$ cat config.mk
export PLATFORM = asap7
export DESIGN_NAME = ucdp_latch_file
export DESIGN_NICKNAME = d
export VERILOG_FILES = /design/src/rtl/ucdp_latch_file.sv
export SDC_FILE = /design/constraint.sdc
export NUM_CORES = 1
export LEC_CHECK = 0
export BUFFER_PORTS_ARGS = -buffer_cell BUFx2_ASAP7_75t_R
export CORE_AREA = 1 1 9.1 9.3
export CORNER = BC
export CTS_BUF_LIST = BUFx8_ASAP7_75t_R BUFx16f_ASAP7_75t_R
export CTS_CLUSTER_DIAMETER = 5
export DETAILED_ROUTE_END_ITERATION = 8
export DIE_AREA = 0 0 10.1 10.3
export PLACE_DENSITY = 0.79
export SYNTH_ARGS = -nofsm -noshare
export SYNTH_HDL_FRONTEND = slang
export SYNTH_SLANG_ARGS = --single-unit
$ cat constraint.sdc
# times in ps, capacitances in fF
create_clock -name main_clk_i -period 200 [get_ports main_clk_i]
set_input_delay 30 -clock main_clk_i [delete_from_list [all_inputs] [get_ports main_clk_i]]
set_output_delay 30 -clock main_clk_i [all_outputs]
set_load 5 [all_outputs]
$ cat src/rtl/ucdp_latch_file.sv
// ucdp_latch_file: latch-based register file with one masked write port,
// one combinational read port, a sequential clear engine and write-drop
// reporting. Under FPGA the latch cells are replaced by flops.
module ucdp_latch_file #(
  parameter int unsigned           width_p  = 8,
  parameter int unsigned           depth_p  = 4,
  parameter logic [width_p-1:0]    rstval_p = {width_p{1'b0}},
  localparam int unsigned          addrw_p  = $clog2(depth_p)
) (
  input  logic               main_clk_i,
  input  logic               main_rst_i,
  input  logic               wr_en_i,
  input  logic [addrw_p-1:0] wr_addr_i,
  input  logic [width_p-1:0] wr_data_i,
  input  logic [width_p-1:0] wr_mask_i,
  output logic               wr_drop_o,
  input  logic               clr_i,
  output logic               busy_o,
  input  logic [addrw_p-1:0] rd_addr_i,
  output logic [width_p-1:0] rd_data_o
);

  typedef enum logic {
    IDLE  = 1'b0,
    CLEAR = 1'b1
  } state_e;

  localparam logic [addrw_p-1:0] LAST_ADDR = addrw_p'(depth_p - 1);

  state_e             state_q, state_d;
  logic [addrw_p-1:0] cnt_q, cnt_d;
  // Capture flops: the write (user or clear) that owns the low phase of
  // the current cycle. Latch enables are derived only from these.
  logic               wen_q, wen_d;
  logic [addrw_p-1:0] waddr_q, waddr_d;
  logic [width_p-1:0] wdata_q, wdata_d;
  logic [width_p-1:0] wmask_q, wmask_d;
  logic               drop_q, drop_d;

  logic               wr_in_range;
  logic [depth_p-1:0] ent_en;
  logic [depth_p-1:0][width_p-1:0] ent;

  assign wr_in_range = 32'(wr_addr_i) < depth_p;

  // Next-state: clear sequencing, write arbitration and drop detection.
  always_comb begin
    state_d = state_q;
    cnt_d   = cnt_q;
    wen_d   = 1'b0;
    waddr_d = waddr_q;
    wdata_d = wdata_q;
    wmask_d = wmask_q;
    drop_d  = 1'b0;
    case (state_q)
      IDLE: begin
        if (clr_i) begin
          // Clear wins over a same-edge write; entry 0 is cleared first.
          state_d = CLEAR;
          cnt_d   = '0;
          wen_d   = 1'b1;
          waddr_d = '0;
          wdata_d = rstval_p;
          wmask_d = '1;
          drop_d  = wr_en_i;
        end else if (wr_en_i) begin
          if (!wr_in_range) begin
            drop_d = 1'b1;
          end else if (|wr_mask_i) begin
            wen_d   = 1'b1;
            waddr_d = wr_addr_i;
            wdata_d = wr_data_i;
            wmask_d = wr_mask_i;
          end
        end
      end
      CLEAR: begin
        // User writes are discarded for the whole sequence; clr_i ignored.
        drop_d = wr_en_i;
        if (cnt_q == LAST_ADDR) begin
          state_d = IDLE;
          cnt_d   = '0;
        end else begin
          cnt_d   = cnt_q + addrw_p'(1);
          wen_d   = 1'b1;
          waddr_d = cnt_q + addrw_p'(1);
          wdata_d = rstval_p;
          wmask_d = '1;
        end
      end
      default: state_d = IDLE;
    endcase
  end

  // Control and capture registers.
  always_ff @(posedge main_clk_i or posedge main_rst_i) begin
    if (main_rst_i) begin
      state_q <= IDLE;
      cnt_q   <= '0;
      wen_q   <= 1'b0;
      waddr_q <= '0;
      wdata_q <= '0;
      wmask_q <= '0;
      drop_q  <= 1'b0;
    end else begin
      state_q <= state_d;
      cnt_q   <= cnt_d;
      wen_q   <= wen_d;
      waddr_q <= waddr_d;
      wdata_q <= wdata_d;
      wmask_q <= wmask_d;
      drop_q  <= drop_d;
    end
  end

  assign busy_o    = (state_q == CLEAR);
  assign wr_drop_o = drop_q;

  // Entry decode from the capture flops only.
  always_comb begin
    ent_en = '0;
    for (int i = 0; i < int'(depth_p); i++) begin
      ent_en[i] = wen_q && (waddr_q == addrw_p'(i));
    end
  end

  for (genvar i = 0; i < int'(depth_p); i++) begin : g_ent
`ifdef FPGA
    logic [width_p-1:0] ent_r;
    // Flop storage updated at the edge closing the write cycle; that edge
    // is the same one at which the latch build's new value becomes stable,
    // so no extra bypass is required at the read port.
    always_ff @(posedge main_clk_i or posedge main_rst_i) begin
      if (main_rst_i) begin
        ent_r <= rstval_p;
      end else if (ent_en[i]) begin
        ent_r <= (ent_r & ~wmask_q) | (wdata_q & wmask_q);
      end
    end
    assign ent[i] = ent_r;
`else
    for (genvar b = 0; b < int'(width_p); b++) begin : g_bit
      logic bit_q;
      logic le;
      // Per-bit enable makes the mask a plain gate: unmasked bits simply
      // stay closed, so no read-modify-write loop through the latch.
      assign le = ent_en[i] & wmask_q[b] & ~main_clk_i;
      // Storage latch, forced transparent to the reset value by reset.
      always_latch begin
        if (main_rst_i) begin
          bit_q <= rstval_p[b];
        end else if (le) begin
          bit_q <= wdata_q[b];
        end
      end
      assign ent[i][b] = bit_q;
    end
`endif
  end

  // Combinational read; out-of-range addresses return the reset value.
  always_comb begin
    rd_data_o = rstval_p;
    for (int i = 0; i < int'(depth_p); i++) begin
      if (rd_addr_i == addrw_p'(i)) rd_data_o = ent[i];
    end
  end

endmodule

==> results of run 1 <==
-- cells in the mapped netlist, drive strengths merged --
| cell | n |
|---|---|
| BUF | 13 |
| NAND2 | 10 |
| AOI22 | 9 |
| XOR2 | 1 |
| NOR2 | 18 |
| DFFASRHQN | 23 |
| OR3 | 3 |
| AO32 | 8 |
| AOI21 | 1 |
| OA211 | 9 |
| DHL | 32 |
| AND2 | 11 |
| OAI21 | 2 |
| INV | 41 |
| AO21 | 41 |
| AO22 | 1 |
| AND3 | 4 |
| TIEHI | 1 |
| OA21 | 11 |
| OR4 | 2 |
-- timing repair --
action,in CTS,in global routing
pin swaps,1,2
hold endpoints to repair,54,0
hold buffers,81,0
endpoints found under the setup margin,9,17
gates cloned,0,1
gates resized for setup,24,2
setup buffers,1,3
-- layout by cell type, fill, tap and decap left out, types with 11 or more instances in the layout --
master,netlist,final
AND2x2,11,11
AO21x1,41,41
BUFx2,10,106
BUFx8,0,33
DFFASRHQNx1,23,23
DHLx1,32,32
INVx1,39,46
NOR2x1,17,17
OA21x2,11,11
TIEHIx1,1,23
-- power by group --
group	leakage, uW	internal, uW	switching [uW]
logic	0.0147	182	212
registers	0.00643	259	33.5
clock network	0.00693	797	300
total	0.0280	1240	545
-- worst min path at each step --
stage,startpoint,to,cells past startpoint
6_report,main_rst_i,g_ent[2].g_bit[6].bit_q,4
3_3_place_gp,wmask_q[2],wmask_q[2],1
5_1_grt,main_rst_i,g_ent[1].g_bit[2].bit_q,4
4_1_cts,main_rst_i,g_ent[1].g_bit[2].bit_q,4
2_1_floorplan,wr_mask_i[0],wmask_q[0],2
3_5_place_dp,wmask_q[0],wmask_q[0],1
-- final cells by class --
class	instances	share of cell area, %
Timing Repair Buffer	124	19.8
Clock inverter	8	0.710
Clock buffer	33	11.7
Multi-Input combinational cell	132	26.5
Inverter	41	3.73
Tap cell	60	3.55
Sequential cell	55	31.9
Tie cell	23	2.04
-- cells by family after synthesis --
| family | after synthesis |
|---|---|
| latches | 32 |
| AND/OR/NAND/NOR | 48 |
| AO/OA/AOI/OAI | 82 |
| buffers and inverters | 54 |
| XOR/XNOR | 1 |
| other | 1 |
| flip-flops | 23 |
-- worst min-delay path, cell delays in order --
cell	delay, ps
BUFx2	10
BUFx2	23
BUFx2	27
NOR2x1	14
-- registers in the layout, indices dropped and copies added, names as in the netlist --
name	flops
g_ent.g_bit.bit_q	32
wdata_q	8
wmask_q	8
cnt_q	2
waddr_q	2
busy_o	1
wen_q	1
wr_drop_o	1
-- metrics by stage --
step / worst slack (ps) / TNS, ps
2_1_floorplan: -13.9 / -111
3_3_place_gp: -28.1 / -222
3_5_place_dp: -28.6 / -226
4_1_cts: -121 / -959
5_1_grt: -125 / -996
6_report: -121 / -958
-- metal layers --
layer	routed length, um	track usage (%)
M3	370	17.4
M4	77	6.09
M6	0	0.128
M5	69	8.54
M7	2	0.275
M2	219	14.5
==> qor.csv, run 1 <==
metric,value,unit
outcome,finished with violations,
failing checks,setup timing,
#FFs+latches synth,55,
vias in the first global route,3011,
crit-path max cell delay,28,ps
First-pass DRT Iterations,4,
register area,15.7,um2
xor/xnor cell area share of the yosys netlist,0.505,%
Tot Pwr,1780,uW
Site Rows,30,
"Hold Violations, Final",0,
GRT Total Usage,9.38,%
Multi-input gate area,13.1,um2
die width,10.1,um
FF-to-FF End,wdata_q[3],
share of cells above drive strength 1,46.6,%
Final Core Density,75.6,%
main combinational cell family by area after synthesis,compound AO/OA/AOI/OAI gates,
crit path launch,g_ent[3].g_bit[5].bit_q,
Die Area,104,um2
Syn Std Cell Area,31.7,um2
Post-Route WL,740,um
final-report max-slew violation count,0,
hold slack,7.43,ps
boundary pin count,34,
Overflow after GRT,0,
crit path launch type,latch,
Least-Margin Pin Slew,67.0,ps
post-synthesis cell count,241,
largest net degree at the start of global routing,26,
Final Skew,9.36,ps
final setup margin,-121,ps
worst skew pair latency,90,ps
CP cell instances,NAND2x1 > OA211x2 > INVx1 > OA21x2 > BUFx6f,
wire per inst,1.55,um
CP top delay family,compound AO/OA/AOI/OAI gates,
final instance area,49.3,um2
Synth area leaders,"DFFASRHQNx1 27%, DHLx1 22%, AO21x1 11%",
Ys Warns,1,
Non-Filler Instances,476,
R2R setup slack,5,ps
Final Wtd Congestion,0.532,
Syn-to-layout area delta,55.3,%
# nets final,434,
slew margin rel.,79.1,%
critical path class,latch2out,
Static Leak,0.0280,uW
worst r2r src,busy_o,
"Req. time, crit path",170,ps
CP Depth,5,
# DRC,0,
final setup fails,8,
Crit-path slowest cell,DHLx1,
Syn Area/Cell,0.132,um2
core footprint,65.2,um2
Max IR drop VDD,6.94,mV
crit-path max FO,1,
Yosys top cell area share,27.5,%
simple-gate share of the synthesized area,13.5,%
Vias/cell,5.90,
cell taking the most area after synthesis,DFFASRHQNx1,
Worst Reg2Reg Path Length in Cells,6,
Placement Cell Area,36.2,um2
Compound-Gate Fraction of Synth Area,26.7,%
Setup crit end kind,primary output,
DP HPWL,393,um
diode count,0,
first-pass GRT wire length,1.20,mm
DR iter-0 viols,48,
clock transition at the registers of the reported paths,9,ps
Bufs and invs on worst path,2,
Initial Util,48.7,%
synth unique cells,25,
CTS tree,built,
RSZ-0062 raised after global routing,true,
Die H,10.3,um
type of the most critical hold path,in2latch,
Power Density,36200,mW/mm2
fillcell total,290,
Adder-Cell Fraction of Synth Area,0,%
buffers added on ports,33,
Cell Count Post-Placement,349,
"antenna viol nets, final",0,
Critical Path End,rd_data_o[5],
total of max-cap violations,0,
via count,2809,
Worst EP arrival,291,ps
No activity file was read; power rests on OpenSTA's default activity.
==> inputs of run 2 (changes only) <==
==> config.mk (replaced) <==
export PLATFORM = asap7
export DESIGN_NAME = ucdp_latch_file
export DESIGN_NICKNAME = d
export VERILOG_FILES = /design/src/rtl/ucdp_latch_file.sv
export SDC_FILE = /design/constraint.sdc
export NUM_CORES = 1
export LEC_CHECK = 0
export ABC_AREA = 1
export BUFFER_PORTS_ARGS = -buffer_cell BUFx2_ASAP7_75t_R
export CORE_AREA = 1 1 11.7 8.7
export CORNER = BC
export CTS_BUF_LIST = BUFx8_ASAP7_75t_R BUFx16f_ASAP7_75t_R
export CTS_CLUSTER_DIAMETER = 5
export DETAILED_ROUTE_END_ITERATION = 8
export DIE_AREA = 0 0 12.7 9.7
export PLACE_DENSITY = 0.78
export SYNTH_ARGS = -nofsm -noshare
export SYNTH_HDL_FRONTEND = slang
export SYNTH_SLANG_ARGS = --single-unit
==> qor.csv, run 2 <==
metric,value,unit,change
Placement Cell Area,43.0,um2,+19%
#FFs+latches synth,55,,unchanged
Site Rows,28,,-6.7%
outcome,finished with violations,,
Least-Margin Pin Slew,71.1,ps,+4.08 ps
FF-to-FF End,wmask_q[0],,
Static Leak,0.0316,uW,+13%
"Hold Violations, Final",0,,unchanged
max reg flops,32,,unchanged
Final Wtd Congestion,0.509,,-4.3%
WL M4,91,um,+18%
"commonest non-fill, non-tap cell in the layout",BUFx2,,
worst skew pair latency,89,ps,-2 ps
DR WL M3,364,um,-1.6%
RSZ-0062 raised after global routing,true,,
wire length on M2,293,um,+34%
fillcell total,383,,+32%
via count,2973,,+5.8%
Non-Filler Instances,502,,+5.5%
Final Skew,7.38,ps,-1.98 ps
diode count,0,,unchanged
setup tns final,-796,ps,+162 ps
# nets final,471,,+8.5%
final instance area,53.3,um2,+8.2%
Vias/cell,5.92,,+0.36%
Die H,9.70,um,-5.8%
boundary pin count,34,,unchanged
Syn Std Cell Area,38.8,um2,+22%
wire per inst,1.60,um,+2.9%
die width,12.7,um,+26%
Worst EP arrival,272,ps,-18 ps
Yosys top cell area share,22.5,%,-5.0 points
R2R setup slack,5,ps,about the same
type of the most critical hold path,in2reg,,
critical path class,latch2out,,
"antenna viol nets, final",0,,unchanged
most frequent cells after synthesis,"61 x INVx1, 33 x AO21x1, 32 x DHLx1, 32 x NAND2x1, 24 x NOR2x1",,
DR iter-0 viols,51,,+6.3%
buffers added on ports,33,,unchanged
main flop type after synthesis,DHLx1,,
most frequent cells in the layout,"80 x BUFx2, 62 x INVx1, 33 x AO21x1, 33 x BUFx8",,
core footprint,80.4,um2,+23%
"Req. time, crit path",170,ps,about the same
Syn Area/Cell,0.128,um2,-2.5%
share of cells above drive strength 1,40.4,%,-6.3 points
Max IR drop VDD,17.2,mV,+150%
cell taking the most area after synthesis,DFFASRHQNx1,,
synth unique cells,24,,-4.0%
Cell Count Post-Placement,409,,+17%
Top Registers,"g_ent.g_bit.bit_q x32, wdata_q x8, wmask_q x8",,
GRT Total Usage,8.47,%,-0.90 points
Biggest register,g_ent.g_bit.bit_q,,
crit path launch,g_ent[2].g_bit[7].bit_q,,
Overflow after GRT,0,,unchanged
First-pass DRT Iterations,3,,-1
worst r2r src,busy_o,,
Ys Warns,1,,unchanged
vias in the first global route,3158,,+4.9%
Setup crit end kind,primary output,,
total of max-cap violations,0,,unchanged
asr flop ratio synth,41.8,%,unchanged
hold slack,1.58,ps,-5.85 ps
crit path launch type,latch,,
largest net degree at the start of global routing,24,,-7.7%
top sig layer,M5,,
Power Density,39700,mW/mm2,+9.6%
final setup fails,8,,unchanged
clock transition at the registers of the reported paths,13,ps,+4 ps
Critical Path End,rd_data_o[7],,
failing checks,setup timing,,
DP HPWL,485,um,+23%
Synth area leaders,"DFFASRHQNx1 22%, DHLx1 18%, AO21x1 7.4%",,
Worst Reg2Reg Path Length in Cells,7,,+1
final-report max-slew violation count,0,,unchanged
Syn-to-layout area delta,37.6,%,
most frequent cell after synthesis,INVx1,,
Die Area,123,um2,+18%
Tot Pwr,2120,uW,+19%
slew margin rel.,77.8,%,-1.3 points
first-pass GRT wire length,1.33,mm,+11%
Post-Route WL,803,um,+8.5%
CTS tree,built,,
Initial Util,48.2,%,-0.50 points
post-synthesis cell count,302,,+25%
final setup margin,-102,ps,+18.4 ps
# DRC,0,,unchanged
crit-path max FO,1,,unchanged
-- run 2: cell types whose count changed after synthesis, moves of 9 or more --
cell and delta:
AOI22x1 -9, AND2x2 -10, INVx1 +22, NAND2x2 +18, OA22x2 +16, OA211x2 -9, OA21x2 -11, NAND3x1 +18
NAND2x1 +22
-- run 2: worst max-delay path: stages (launching register included) --
cell and delay (ps):
DHLx1 27, INVx1 6, OA22x2 19, NAND2x1 10
BUFx3 18
-- run 2: where the power goes --
part           internal (uW)  total [uW]  switching, uW  leakage, uW
Sequential               329         394           65.4      0.00636
Clock                    827        1120            291      0.00656
Combinational            225         604            379       0.0187
-- run 2: through the flow --
stage               utilization, %  setup slack (ps)
finish                        66.3              -102
global route                  66.3              -108
CTS                           65.9              -101
detailed placement            53.4             -7.64
global placement              53.4             -7.57
floorplan                        -              2.44
-- run 2: repair_timing --
action,4_1_cts,5_1_grt
endpoints found under the hold margin,75,0
gates resized for setup,9,2
pin swaps,3,2
setup endpoints to repair,9,9
hold buffers,56,0
setup buffers,0,3
-- run 2: worst min-delay path by stage --
stage	startpoint	to	slack (ps)	depth (start not counted)
6_report	wr_mask_i[5]	wmask_q[5]	2	6
5_1_grt	wr_mask_i[4]	wmask_q[4]	1	6
4_1_cts	wr_mask_i[4]	wmask_q[4]	2	6
3_5_place_dp	wmask_q[5]	clock gate	39	0
3_3_place_gp	wmask_q[5]	clock gate	39	0
2_1_floorplan	clr_i	wr_drop_o	33	2
-- run 2: cells by family (layout without fill, tap and decap cells) --
family,count (synthesis),count (layout),synth area share (%)
simple gates,114,114,32.0
buf+inv,75,197,11.4
compound gates,57,57,16.0
latches,32,32,18.1
flops,23,23,22.5
other cells,1,23,0.113
-- run 2: layer usage --
layer	track usage, %	up-vias
M1	-	1200
M2	16.5	1496
M3	14.5	207
M4	5.02	70
M5	6.28	0
M6	0	0
M7	0	-
-- run 2: layout make-up --
class / instances / area (um2) / area share, %
clock inverters: 1 / 0.0437 / 0.0820
repair buffers: 101 / 7.79 / 14.6
multi-input cells: 171 / 18.6 / 34.9
inverters: 62 / 2.77 / 5.19
clock buffers: 33 / 5.77 / 10.8
well taps: 56 / 1.63 / 3.06
tie cells: 23 / 1.01 / 1.89
flip-flops and latches: 55 / 15.7 / 29.5
